### src/rtl/ram_burst_arbiter.sv
// Two-requester burst arbiter for the single-port 256x16 operand RAM.
// Define ARB_FIXED_PRIO_EN to make requester 1 always win simultaneous requests.
module ram_burst_arbiter #(
  parameter int AW = 8,
  parameter int DW = 16,
  parameter int LW = 4
) (
  input  logic          clka,
  input  logic          rsta,
  input  logic          req0,
  input  logic          req1,
  input  logic          wr0,
  input  logic          wr1,
  input  logic [AW-1:0] base0,
  input  logic [AW-1:0] base1,
  input  logic [LW-1:0] len0,
  input  logic [LW-1:0] len1,
  input  logic [DW-1:0] wdata0,
  input  logic [DW-1:0] wdata1,
  output logic          gnt0,
  output logic          gnt1,
  output logic          take0,
  output logic          take1,
  output logic          rvalid0,
  output logic          rvalid1,
  output logic [DW-1:0] rdata,
  output logic          done0,
  output logic          done1,
  output logic [AW-1:0] ram_addr,
  output logic [DW-1:0] ram_din,
  output logic          ram_we,
  input  logic [DW-1:0] ram_dout
);

  typedef enum logic [1:0] {
    IDLE,
    WR,
    RD,
    DONE
  } state_t;

  state_t        state;
  logic          owner;
  logic [LW-1:0] len_q;
  logic [LW-1:0] cnt;
  logic          pick;
  logic          any;
  logic          sel_wr;
  logic [AW-1:0] sel_base;
  logic [LW-1:0] sel_len;
  logic          last;

`ifdef ARB_FIXED_PRIO_EN
  assign pick = req1;
`else
  // prefer names the requester not served most recently
  logic prefer;
  assign pick = (req0 && req1) ? prefer : req1;
`endif

  assign any      = req0 | req1;
  assign sel_wr   = pick ? wr1 : wr0;
  assign sel_base = pick ? base1 : base0;
  assign sel_len  = pick ? len1 : len0;
  assign last     = (cnt == len_q - LW'(1));

  assign take0   = ram_we & gnt0;
  assign take1   = ram_we & gnt1;
  assign ram_din = owner ? wdata1 : wdata0;
  assign rdata   = ram_dout;

  always_ff @(posedge clka) begin
    if (rsta) begin
      state    <= IDLE;
      owner    <= 1'b0;
      len_q    <= '0;
      cnt      <= '0;
      gnt0     <= 1'b0;
      gnt1     <= 1'b0;
      done0    <= 1'b0;
      done1    <= 1'b0;
      rvalid0  <= 1'b0;
      rvalid1  <= 1'b0;
      ram_we   <= 1'b0;
      ram_addr <= '0;
`ifndef ARB_FIXED_PRIO_EN
      prefer   <= 1'b0;
`endif
    end else begin
      // read data returns one cycle after its address cycle
      rvalid0 <= (state == RD) && !owner;
      rvalid1 <= (state == RD) && owner;
      unique case (state)
        IDLE: begin
          if (any) begin
            owner    <= pick;
            gnt0     <= ~pick;
            gnt1     <= pick;
            ram_addr <= sel_base;
            len_q    <= sel_len;
            cnt      <= '0;
            if (sel_len == '0) begin
              state <= DONE;
              done0 <= ~pick;
              done1 <= pick;
            end else if (sel_wr) begin
              state  <= WR;
              ram_we <= 1'b1;
            end else begin
              state <= RD;
            end
          end
        end
        WR, RD: begin
          ram_addr <= ram_addr + AW'(1);
          cnt      <= cnt + LW'(1);
          if (last) begin
            state  <= DONE;
            ram_we <= 1'b0;
            done0  <= ~owner;
            done1  <= owner;
          end
        end
        DONE: begin
          state <= IDLE;
          gnt0  <= 1'b0;
          gnt1  <= 1'b0;
          done0 <= 1'b0;
          done1 <= 1'b0;
`ifndef ARB_FIXED_PRIO_EN
          prefer <= ~owner;
`endif
        end
        default: state <= IDLE;
      endcase
    end
  end

endmodule

### config.mk
export PLATFORM = ihp-sg13g2
export DESIGN_NAME = ram_burst_arbiter
export DESIGN_NICKNAME = d
export VERILOG_FILES = /design/src/rtl/ram_burst_arbiter.sv
export SDC_FILE = /design/constraint.sdc
export NUM_CORES = 1
export LEC_CHECK = 0
export BUFFER_PORTS_ARGS = -buffer_cell sg13g2_buf_4
export CAP_MARGIN = 25
export CORE_UTILIZATION = 42
export DETAILED_ROUTE_END_ITERATION = 16
export GPL_TIMING_DRIVEN = 0
export HOLD_SLACK_MARGIN = 0.06
export PLACE_DENSITY = 0.78
export SKIP_CTS_REPAIR_TIMING = 1
export SLEW_MARGIN = 20
export SYNTH_ARGS = -nofsm -noshare
export SYNTH_HDL_FRONTEND = slang
export SYNTH_SLANG_ARGS = --single-unit
### constraint.sdc
create_clock -name clka -period 1.05 [get_ports clka]
set_input_delay 0.0525 -clock clka [delete_from_list [all_inputs] [get_ports clka]]
set_output_delay 0.0525 -clock clka [all_outputs]
set_load 0.05 [all_outputs]
; Word-level counts from Yosys, hierarchy flattened
; Index checks and enable logic that the tools add are counted.
[word_totals]
register_bits = 27
in_bits = 78
word_cells = 76
[classes]
n_bitwise = 5
mux = 31
eq_ne = 9
addsub = 3
reduce_logical = 15
[op_table]
columns = cell, n
row1 = 16-bit 2-to-1 mux, 1
row2 = 8-bit 2-to-1 mux, 2
row3 = 8-bit case mux with 2 select lines, 1
row4 = 1-bit 2-to-1 mux, 14
row5 = "2-bit inequality test, second input constant", 5
row6 = "8-bit by 1-bit adder with 8-bit output, second input constant", 1
row7 = 2-bit 2-to-1 mux, 4
row8 = 4-bit 2-to-1 mux, 2
row9 = 4-bit case mux with 2 select lines, 1
row10 = 2-bit AND reduction, 4
row11 = 1-bit case mux with 2 select lines, 3
row12 = 1-bit case mux with 3 select lines, 2
row13 = 2-bit case mux with 3 select lines, 1
row14 = 5-bit AND reduction, 1
row15 = "4-bit by 1-bit adder with 4-bit output, second input constant", 1
row16 = "2-bit == test, second input constant", 2
row17 = 4-bit == test, 1
row18 = 4-bit zero test, 1
row19 = 2-bit nonzero test, 2
row20 = "4-bit by 1-bit subtractor with 4-bit output, second input constant", 1
row21 = 1-bit logical AND, 3
row22 = 3-bit AND reduction, 1
row23 = 1-bit AND, 2
row24 = "2-bit by 1-bit == test with 1-bit output, second input constant", 1
row25 = 5 further kinds, 6

; Depth between registers and ports, before layout
; Gate-level depths: netlist of run 1.
[logic_depth]
word_depth = 7
ltp_mapped = 8
ltp_nobuf = 6

; Worst setup path before layout of run 1
; No wires, ideal clock.
[synth_timing]
path_type = register to register
start = register ram_addr[1]
end = register ram_addr[7]
setup_slack_ps = -117
stages_incl_launch_ff = 6
setup_time_ps = 138
t_arrival_ps = 1029
required_time_ps = 912
synth_period_minus_slack_ps = 1167
path_buffers = 0
path_cell_list = dfrbpq_1 > and4_1 > and3_1 > nand3_1 > and2_1 > a221oi_1
[synth_between]
elab_chain_len = 2
[synth_lines]
columns = item, line
row1 = "start, declared", 29  ; output logic [AW-1:0] ram_addr,
row2 = "start signal, assigned", 99  ; ram_addr <= sel_base;
row3 = "start signal, assigned", 115  ; ram_addr <= ram_addr + AW'(1);
row4 = 8-bit by 1-bit adder with 8-bit output, 115
row5 = 8-bit case mux with 2 select lines, 93  ; unique case (state)
; No other way between the ends.
; A chain may end at the register's enable or synchronous reset.

; Final worst setup path of run 1
[layout_timing]
start = register len_q[3]
end = register done1
[layout_between]
elab_chain_len = 4
[layout_lines]
columns = item, line
row1 = "start, declared", 44  ; logic [LW-1:0] len_q;
row2 = "start signal, assigned", 100  ; len_q <= sel_len;
row3 = 4-bit by 1-bit subtractor with 4-bit output, 65  ; assign last = (cnt == len_q - LW'(1));
row4 = 4-bit == test, 65
row5 = 2-bit inequality test (no source line), n/a
row6 = 3-bit AND reduction (no source line), n/a
row7 = "end signal, assigned", 105  ; done1 <= pick;
row8 = "end signal, assigned", 121  ; done1 <= owner;
row9 = "end, declared", 28  ; output logic done1,
; No other way between the ends.

==> results of run 1 <==
[logic make-up after synthesis]
group / Yosys count
xor+xnor: 9
flops: 27
compound gates: 39
other cells: 1
simple gates: 90
buf+inv: 35
mux: 31
[final cells by class]
type                            count  area [µm²]
Inverter                            8        43.5
Clock buffer                        7        87.1
Tie cell                           27         196
Multi-Input combinational cell    169        1910
Buffer                             27         305
Timing Repair Buffer              149        2010
Sequential cell                    27        1340
Fill cell                         358        2040
Clock inverter                      1        5.44
[worst max path at each step]
stage | endpoint | start
2_1_floorplan | ram_addr[7]$_SDFFE_PP0P_ | ram_addr[1]$_SDFFE_PP0P_
3_3_place_gp | done0$_SDFFE_PP0P_ | cnt[3]$_SDFFE_PP0P_
3_5_place_dp | ram_addr[5]$_SDFFE_PP0P_ | prefer$_SDFFE_PP0P_
4_1_cts | ram_addr[7]$_SDFFE_PP0P_ | prefer$_SDFFE_PP0P_
5_1_grt | done1$_SDFFE_PP0P_ | len_q[3]$_SDFFE_PP0P_
6_report | done1$_SDFFE_PP0P_ | len_q[3]$_SDFFE_PP0P_
[metrics by stage]
step	setup TNS, ns	hold WS [ns]	cells	power [W]
floorplan	-0.0103	0.180	258	0.00235
global placement	-0.759	0.194	367	0.00276
detailed placement	-2.80	0.178	378	0.00280
CTS	-4.49	-0.0317	386	0.00323
global route	-2.02	0.139	415	0.00349
finish	-0.502	0.144	415	0.00335
[flip-flops by register name, indices dropped and copies added, names as in the netlist]
signal,flops
ram_we,1
done1,1
len_q,4
prefer,1
rvalid0,1
cnt,4
done0,1
ram_addr,8
state,2
gnt1,1
gnt0,1
owner,1
rvalid1,1
[power by group through the flow]
stage / clock network (W) / logic, W / registers [W]
final: 0.000430 / 0.00129 / 0.00162
after CTS: 0.000441 / 0.00116 / 0.00162
after global placement: 0 / 0.00112 / 0.00164
after floorplan: 0 / 0.000610 / 0.00174
after detailed placement: 0 / 0.00116 / 0.00164
after global routing: 0.000480 / 0.00138 / 0.00163
[tightest hold or removal path: stages]
cell and delay (ns):
buf_4 0.06, mux2_1 0.11, nor2_1 0.05, nor3_1 0.04
[layer usage]
layer / vias up / global-route usage / share of wire
Metal3: 39 / 0.125 / 0.38
Metal1: 1155 / - / -
Metal2: 936 / 0.230 / 0.60
Metal5: - / 0 / 0
Metal4: 0 / 0.00416 / 0.014
[synthesized netlist by cell type, drive strengths merged]
cell type	number	area (µm²)
nand4	2	21.8
o21ai	14	127
a21o	3	38.1
xor2	4	58.1
xnor2	5	72.6
nor3	14	127
tiehi	1	7.26
nand3	7	63.5
nand2b	4	36.3
a22oi	6	65.1
mux2	31	562
dfrbpq	27	1320
a221oi	7	102
nor2b	7	63.5
a21oi	9	87.1
or2	3	29.0
buf	27	265
nand3b	1	12.7
nor4	2	21.8
and2	6	54.4
inv	8	43.5
and4	1	14.5
and3	2	25.4
nand2	13	98.0
nor2	28	207
==> metrics.yaml, run 1 <==
clock_tree:
  root_buffer: "buf_4"
  clkSinkCount: 27
  cts_tree: "done"
  clk_pin_slew_ns: 0.05
  htree_num_levels: 2
  cts-buffers-inserted: 5
  clock_path_buffers: 2
  clk_latency_ns: 0.19
floorplan:
  rows: 23
  die_y_um: 127
  die_x_um: 127
  nWellTaps: 0
  pin_count: 127
  initial_core_util: 0.445
  die-area_um2: 16000
  core_um2: 7930
setup_path:
  crit_path_start_kind: "flip-flop"
  r2r_start: "len_q[3]$_SDFFE_PP0P_"
  cp_slowest_cell: "mux2_1"
  worst-path-buf-inv: 0
  r2r_end: "done1$_SDFFE_PP0P_"
  cp_max_fo: 3
  r2r_cells: 6
  required_ns: 1.13
  cpPeakStageDelay_ns: 0.21
  cp.depth: 6
  cp-end-kind: "flip-flop"
  crit_type: "flip-flop to flip-flop"
  r2r_slack_ns: -0.13
  critical-path-top-delay-family: "compound AO/OA/AOI/OAI gates"
  crit_chain: "xnor2_1 -> and3_1 -> o21ai_1 -> a21o_1 -> a22oi_1 -> mux2_1"
  cp.arrival_ns: 1.26
route:
  vias: 2130
  drc: 0
  ant_nets: 0
  wl_per_cell_um: 25.1
  post_drt_via_cell_ratio: 5.13
  metal3_length_um: 4010
  drt-total-wl_um: 10400
  drt_first_iter_violations: 110
  metal4WireLength_um: 141
  metal2_length_um: 6280
  first_pass_iters: 4
run_status:
  status: "finished with violations"
  violations: "setup timing"
layout:
  syn_to_final_growth_pct: 67.2
  nets: 492
  layout_commonest_cell: "buf_4"
  final_cell_mix: "buf_4, buf_1, mux2_1, tiehi, nor2_1"
  num_antenna_cells: 0
  finalInstanceArea_um2: 5890
  utilization: 0.743
  drive_above_1_share: 0.369
power:
  switching_share: 0.290
  share_comb_of_total_power: 0.387
  ir_worst_vdd_mv: 4.77
  p_sw_w: 0.000972
  p_per_area_nw_per_um2: 568
  power_frac_clock: 0.128
  leakagePower_nw: 183
  seqPwrFrac: 0.485
  internal_power_w: 0.00238
place:
  finalWeightedCongestion: 0.542
  place_area_um2: 5380
  dp_worst_setup_slack_ns: -0.325
  port_buffers: 109
  dpl.hpwl_um: 8620
sta:
  slew_headroom: 0.884
  final_max_slew_viol_count: 0
  fin_crit_sh: 1.12
  fmax_mhz: 848
  drv_fanout: 0
  grt_setup_unrepaired: "true"
  finalCriticalPeriod_ns: 1.18
  timing.final.ws_setup_ns: -0.129
  fin_skew_ns: 0.00481
  setup-violations-final: 11
  finalHoldViolCount: 0
  tightest_slew_ns: 0.291
worst_hold_path:
  hp-start: "base1[1]"
  hold_end: "ram_addr[1]$_SDFFE_PP0P_"
  hold_class: "input pin to flip-flop"
  hold_path_depth: 4
global_route:
  grt_max_degree: 9
  antenna_found_initial: 0
  grt_pass1_vias: 2134
  grt-ovfl-total: 0
  grt_pass1_wl_um: 15200
  grt_usage: 0.0862
yosys:
  ys_seq_area_frac: 0.375
  yosysWarnings: 1
  synthSimpleGateAreaFrac: 0.220
  synth_xor_area_frac: 0.0371
  synth_comb_area_leader: "simple AND/OR/NAND/NOR gates"
  synthesis.area_um2: 3530
  yosys-mux-area-fraction: 0.160
  yosys_register_bits: 27
  synth_cell_types: 31
  synth_compound_area_frac: 0.119
  syn-mean-instance-area_um2: 15.2
  synth_cells: 232
run:
  maxCapViolCount: 0
No activity file was read; power rests on OpenSTA's default activity.
==> run 2: changes to the inputs <==
--- a/config.mk
+++ b/config.mk
@@ -7,11 +7,14 @@
 export LEC_CHECK = 0
 export BUFFER_PORTS_ARGS = -buffer_cell sg13g2_buf_4
 export CAP_MARGIN = 25
-export CORE_UTILIZATION = 42
+export CELL_PAD_IN_SITES_DETAIL_PLACEMENT = 1
+export CELL_PAD_IN_SITES_GLOBAL_PLACEMENT = 1
+export CORE_ASPECT_RATIO = 2
+export CORE_UTILIZATION = 31
 export DETAILED_ROUTE_END_ITERATION = 16
 export GPL_TIMING_DRIVEN = 0
 export HOLD_SLACK_MARGIN = 0.06
-export PLACE_DENSITY = 0.78
+export PLACE_DENSITY_LB_ADDON = 0.1
 export SKIP_CTS_REPAIR_TIMING = 1
 export SLEW_MARGIN = 20
 export SYNTH_ARGS = -nofsm -noshare
==> run 2 against run 1 <==
The run still ends with setup timing unresolved. Highest routed layer unchanged. Critical endpoint unchanged. Final cell count rose by 5.1%. Cell area grew 7.6%. Combinational power is 16% higher. Largest power group unchanged. Hold slack got worse by 0.063 ns. Critical path type unchanged. Clock skew is 0.0012 ns lower.
==> metrics.yaml, run 2 (same netlist as run 1, synthesis figures left out) <==
run_status:
  status: "finished with violations"
  violations: "setup timing"
setup_path:
  required_ns: 1.08  # -0.05 ns
  cp.arrival_ns: 1.25  # about the same
  cp-end-kind: "flip-flop"
  crit_type: "flip-flop to flip-flop"
  crit_path_start_kind: "flip-flop"
  cp_max_fo: 4  # +1
layout:
  final_cell_mix: "buf_4, buf_1, mux2_1, tiehi, nor2_1"
  multi_input_area_um2: 1970  # +3.2%
  largest_reg_flops: 8  # unchanged
  reg_top3: "ram_addr (8), cnt (4), len_q (4)"
  seq_area_um2: 1340  # -0.14%
  drive_above_1_share: 0.394  # +0.0258
  top_register: "ram_addr"
  num_antenna_cells: 0  # unchanged
  nets: 513  # +4.3%
  utilization: 0.574  # -0.169
  layoutNonFillerInstCount: 436  # +5.1%
  syn_to_final_growth_pct: 79.9
  layout_commonest_cell: "buf_4"
  fillers: 782  # +120%
power:
  p_per_area_nw_per_um2: 596  # +5.0%
  internal_power_w: 0.00269  # +13%
  power_frac_clock: 0.175  # +0.047
  switching_share: 0.289  # -0.00101
  share_comb_of_total_power: 0.393  # +0.006
  seqPwrFrac: 0.432  # -0.053
  leakagePower_nw: 304  # +66%
  ir_worst_vdd_mv: 8.12  # +70%
  p_sw_w: 0.00109  # +13%
  finalPower_w: 0.00378  # +13%
sta:
  setup-violations-final: 19  # +8
  finalHoldViolCount: 0  # unchanged
  grt_setup_unrepaired: "true"
  fin_tns_setup_ns: -1.66  # -1.16 ns
  final_max_slew_viol_count: 0  # unchanged
  slew_headroom: 0.873  # -0.0116
  drv_fanout: 0  # unchanged
  fmax_mhz: 817  # -3.6%
  fin_skew_ns: 0.00357  # -0.00124 ns
  holdWs_ns: 0.0808  # -0.0630 ns
  timing.final.ws_setup_ns: -0.174  # -0.0444 ns
  fin_crit_sh: 1.17  # +0.0423
  finalCriticalPeriod_ns: 1.22  # +0.0444 ns
  tightest_slew_ns: 0.320  # +0.0291 ns
clock_tree:
  cts_tree: "done"
  clk_pin_slew_ns: 0.03  # -0.02 ns
  htree_num_levels: 2  # unchanged
  cts-buffers-inserted: 5  # unchanged
  clkSinkCount: 27  # unchanged
  clk_latency_ns: 0.15  # -0.04 ns
  clock_path_buffers: 2  # unchanged
  root_buffer: "buf_8"
global_route:
  grt-ovfl-total: 0  # unchanged
  grt_usage: 0.0794  # -0.00688
  grt_pass1_wl_um: 17100  # +13%
  grt_pass1_vias: 2122  # -0.56%
  grt_max_degree: 9  # unchanged
  antenna_found_initial: 0  # unchanged
place:
  dpl.hpwl_um: 10200  # +18%
  dp_cells: 378  # unchanged
  port_buffers: 109  # unchanged
  finalWeightedCongestion: 0.532  # -1.9%
route:
  first_pass_iters: 4  # unchanged
  post_drt_via_cell_ratio: 5.09  # -0.75%
  drc: 0  # unchanged
  drt-total-wl_um: 12500  # +20%
  vias: 2221  # +4.3%
  drt_first_iter_violations: 96  # -13%
  ant_nets: 0  # unchanged
  wl_per_cell_um: 28.8  # +14%
worst_hold_path:
  hold_class: "input pin to flip-flop"
floorplan:
  rows: 39  # +70%
  pin_count: 127  # unchanged
  core_um2: 11000  # +39%
  die_x_um: 110  # -13%
  initial_core_util: 0.319  # -0.125
  die-area_um2: 20500  # +28%
  nWellTaps: 0  # unchanged
  die_y_um: 186  # +47%
run:
  maxCapViolCount: 0  # unchanged
run 2: changes by cell type in the layout (fill, tap and decap cells not counted), sizes merged:
cell	delta
dlygate4sd3	-1
buf	+22
run 2: critical path, stage by stage (launching register included):
cell	delay [ns]
dfrbpq_2	0.19
or2_1	0.15
nor3_1	0.12
o21ai_1	0.12
a21o_1	0.14
a22oi_1	0.17
mux2_1	0.21
run 2: worst paths after layout:
path | end | cells past startpoint | startpoint | slack [ns]
setup reg to reg | done1$_SDFFE_PP0P_ | 6 | len_q[1]$_SDFFE_PP0P_ | -0.17
setup / recovery | done1$_SDFFE_PP0P_ | 6 | len_q[1]$_SDFFE_PP0P_ | -0.17
hold / removal | len_q[0]$_SDFFE_PP0P_ | 2 | rsta | 0.08
hold reg to reg | ram_addr[6]$_SDFFE_PP0P_ | 2 | ram_addr[6]$_SDFFE_PP0P_ | 0.32
run 2: layout make-up:
class | instances | share of cell area
Buffer | 27 | 0.0552
Sequential cell | 27 | 0.211
Tie cell | 27 | 0.0309
Multi-Input combinational cell | 169 | 0.310
Timing Repair Buffer | 170 | 0.363
Clock inverter | 1 | 0.000858
Clock buffer | 7 | 0.0209
Inverter | 8 | 0.00744
run 2: power by group through the flow:
| stage | combinational [W] | clock [W] | sequential, W |
|---|---|---|---|
| 6_report | 0.00149 | 0.000661 | 0.00164 |
| 4_1_cts | 0.00120 | 0.000675 | 0.00163 |
| 2_1_floorplan | 0.000610 | 0 | 0.00174 |
| 3_3_place_gp | 0.00115 | 0 | 0.00164 |
| 3_5_place_dp | 0.00119 | 0 | 0.00164 |
| 5_1_grt | 0.00159 | 0.000723 | 0.00165 |
run 2: stage by stage:
step / instance area [µm²] / worst slack, ns
after floorplan: 3720 / -0.0103
after global placement: 5300 / -0.178
after detailed placement: 5380 / -0.397
after CTS: 5520 / -0.488
after global routing: 6340 / -0.251
final: 6340 / -0.174
run 2: per-layer routing:
| metal | global-route usage | wire, µm |
|---|---|---|
| Metal2 | 0.225 | 7430 |
| Metal4 | 0 | 204 |
| Metal3 | 0.108 | 4910 |
| Metal5 | 0 | 0 |
==> run 3: changes to the inputs <==
--- a/config.mk
+++ b/config.mk
@@ -9,7 +9,7 @@
 export CAP_MARGIN = 25
 export CELL_PAD_IN_SITES_DETAIL_PLACEMENT = 1
 export CELL_PAD_IN_SITES_GLOBAL_PLACEMENT = 1
-export CORE_ASPECT_RATIO = 2
+export CORE_ASPECT_RATIO = 0.8
 export CORE_UTILIZATION = 31
 export DETAILED_ROUTE_END_ITERATION = 16
 export GPL_TIMING_DRIVEN = 0
==> run 3 against run 2 <==
The flow still finishes with violations (setup timing). Die area shrank 2.0%. Non-clock buffer count fell by 37. Critical endpoint unchanged. Register-to-register slack gained 0.06 ns. Global-route usage decreased by 0.86 points. Sequential power is essentially flat. Critical path depth rose by 1. Largest power group unchanged. First-iteration DRC count decreased by 6.3%.
==> metrics.yaml, run 3 (same netlist as run 1, synthesis figures left out) <==
run_status:
  status: "finished with violations"
  violations: "setup timing"
route:
  metal3_length_um: 5340  # +8.7%
  vias: 2074  # -6.6%
  drt-total-wl_um: 10900  # -13%
  wl_per_cell_um: 27.3  # -5.0%
  drc: 0  # unchanged
  first_pass_iters: 4  # unchanged
  metal2_length_um: 5460  # -26%
  metal4WireLength_um: 104  # -49%
  ant_nets: 0  # unchanged
  post_drt_via_cell_ratio: 5.20  # +2.0%
  drt_first_iter_violations: 90  # -6.3%
power:
  p_sw_w: 0.000976  # -11%
  finalPower_w: 0.00335  # -11%
  share_comb_of_total_power: 0.385  # -0.008
  ir_worst_vdd_mv: 6.04  # -26%
  switching_share: 0.291  # +0.00158
  internal_power_w: 0.00238  # -11%
  seqPwrFrac: 0.484  # +0.052
  power_frac_clock: 0.132  # -0.043
  leakagePower_nw: 321  # +5.3%
  p_per_area_nw_per_um2: 579  # -2.8%
sta:
  fin_skew_ns: 0.00524  # +0.00167 ns
  drv_fanout: 0  # unchanged
  timing.final.ws_setup_ns: -0.113  # +0.0610 ns
  fin_crit_sh: 1.11  # -0.0581
  fmax_mhz: 860  # +5.2%
  grt_setup_unrepaired: "true"
  setup-violations-final: 14  # -5
  finalHoldViolCount: 0  # unchanged
  finalCriticalPeriod_ns: 1.16  # -0.0610 ns
  final_max_slew_viol_count: 0  # unchanged
  tightest_slew_ns: 0.332  # +0.0123 ns
  slew_headroom: 0.868  # -0.00490
setup_path:
  worst-path-buf-inv: 1  # +1
  crit_chain: "xnor2_1 -> buf_1 -> o21ai_1 -> nand2b_1 -> a21o_1 -> a22oi_1 -> mux2_1"
  cp.arrival_ns: 1.25  # about the same
  required_ns: 1.14  # +0.06 ns
  cp_slowest_cell: "mux2_1"
  cpPeakStageDelay_ns: 0.21  # about the same
  critical-path-top-delay-family: "compound AO/OA/AOI/OAI gates"
  cp_max_fo: 3  # -1
  crit_path_start_kind: "flip-flop"
  cp-end-kind: "flip-flop"
  crit_type: "flip-flop to flip-flop"
layout:
  top_register: "ram_addr"
  num_antenna_cells: 0  # unchanged
  final_cell_mix: "buf_4, buf_1, mux2_1, tiehi, nor2_1"
  layout_commonest_cell: "buf_4"
  multi_input_area_um2: 1930  # -1.8%
  seq_area_um2: 1340  # +0.14%
  fillers: 743  # -5.0%
  largest_reg_flops: 8  # unchanged
  utilization: 0.538  # -0.0362
  reg_top3: "ram_addr (8), cnt (4), len_q (4)"
  nets: 476  # -7.2%
  drive_above_1_share: 0.398  # +0.00400
  syn_to_final_growth_pct: 64.2
clock_tree:
  clk_latency_ns: 0.20  # +0.05 ns
  cts_tree: "done"
  cts-buffers-inserted: 5  # unchanged
  clk_pin_slew_ns: 0.05  # +0.02 ns
  htree_num_levels: 2  # unchanged
  clkSinkCount: 27  # unchanged
  root_buffer: "buf_4"
  clock_path_buffers: 2  # unchanged
floorplan:
  rows: 24  # -38%
  die_x_um: 154  # +40%
  die_y_um: 130  # -30%
  nWellTaps: 0  # unchanged
  initial_core_util: 0.328  # +0.00840
  pin_count: 127  # unchanged
  core_um2: 10800  # -2.6%
  die-area_um2: 20100  # -2.0%
global_route:
  grt_pass1_vias: 2250  # +6.0%
  antenna_found_initial: 0  # unchanged
  grt_pass1_wl_um: 15900  # -6.5%
  grt_max_degree: 9  # unchanged
  grt_usage: 0.0707  # -0.00861
  grt-ovfl-total: 0  # unchanged
worst_hold_path:
  hold_class: "input pin to flip-flop"
place:
  dpl.hpwl_um: 9240  # -9.3%
  finalWeightedCongestion: 0.592  # +11%
  port_buffers: 109  # unchanged
run:
  maxCapViolCount: 0  # unchanged
==> run 3: changes by cell type in the layout (fill, tap and decap cells not counted), moves of 4 or more <==
cell,previous run,this run
buf_16,5,1
buf_4,109,115
buf_1,65,34
buf_8,19,10
==> run 3: per-layer routing <==
metal	GRT usage	part of all wire
Metal4	0	0.0095
Metal5	0	0
Metal2	0.160	0.50
Metal3	0.126	0.49
==> run 3: area by class of cell <==
cell class,instances,share of cell area
buffer,26,0.0476
clock buffer,7,0.0150
clock inverter,1,0.000940
inverter,8,0.00752
multi-input combinational,169,0.334
sequential,27,0.232
tie,27,0.0338
timing repair buffer,134,0.329
==> run 3: tightest hold or removal path, delay by kind of cell <==
kind                   cells  cell delay (ns)
AND/OR/NAND/NOR            2             0.10
multiplexers               1             0.11
buffers and inverters      1             0.06
==> run 3: final timing paths <==
path,startpoint,slack [ns],cells after the start,to
max,len_q[3]$_SDFFE_PP0P_,-0.11,7,done1$_SDFFE_PP0P_
min reg2reg,ram_addr[6]$_SDFFE_PP0P_,0.32,2,ram_addr[6]$_SDFFE_PP0P_
max reg2reg,len_q[3]$_SDFFE_PP0P_,-0.11,7,done1$_SDFFE_PP0P_
min,len0[2],0.14,4,len_q[2]$_SDFFE_PP0P_
==> run 3: stage by stage <==
step	cell area (µm²)	hold WS (ns)	setup slack [ns]	TNS [ns]	instances
after floorplan	3720	0.180	-0.0103	-0.0103	258
after global placement	5300	0.197	-0.128	-1.47	367
after detailed placement	5380	0.180	-0.336	-4.37	378
after CTS	5480	-0.0386	-0.373	-6.63	386
after global routing	5790	0.142	-0.196	-1.94	399
final	5790	0.141	-0.113	-0.576	399
==> run 3: power by group through the flow <==
stage          logic [W]  clock network, W  registers [W]
3_3_place_gp     0.00113                 0        0.00164
6_report         0.00129          0.000442        0.00162
3_5_place_dp     0.00117                 0        0.00164
4_1_cts          0.00118          0.000462        0.00162
5_1_grt          0.00138          0.000499        0.00163
2_1_floorplan   0.000610                 0        0.00174
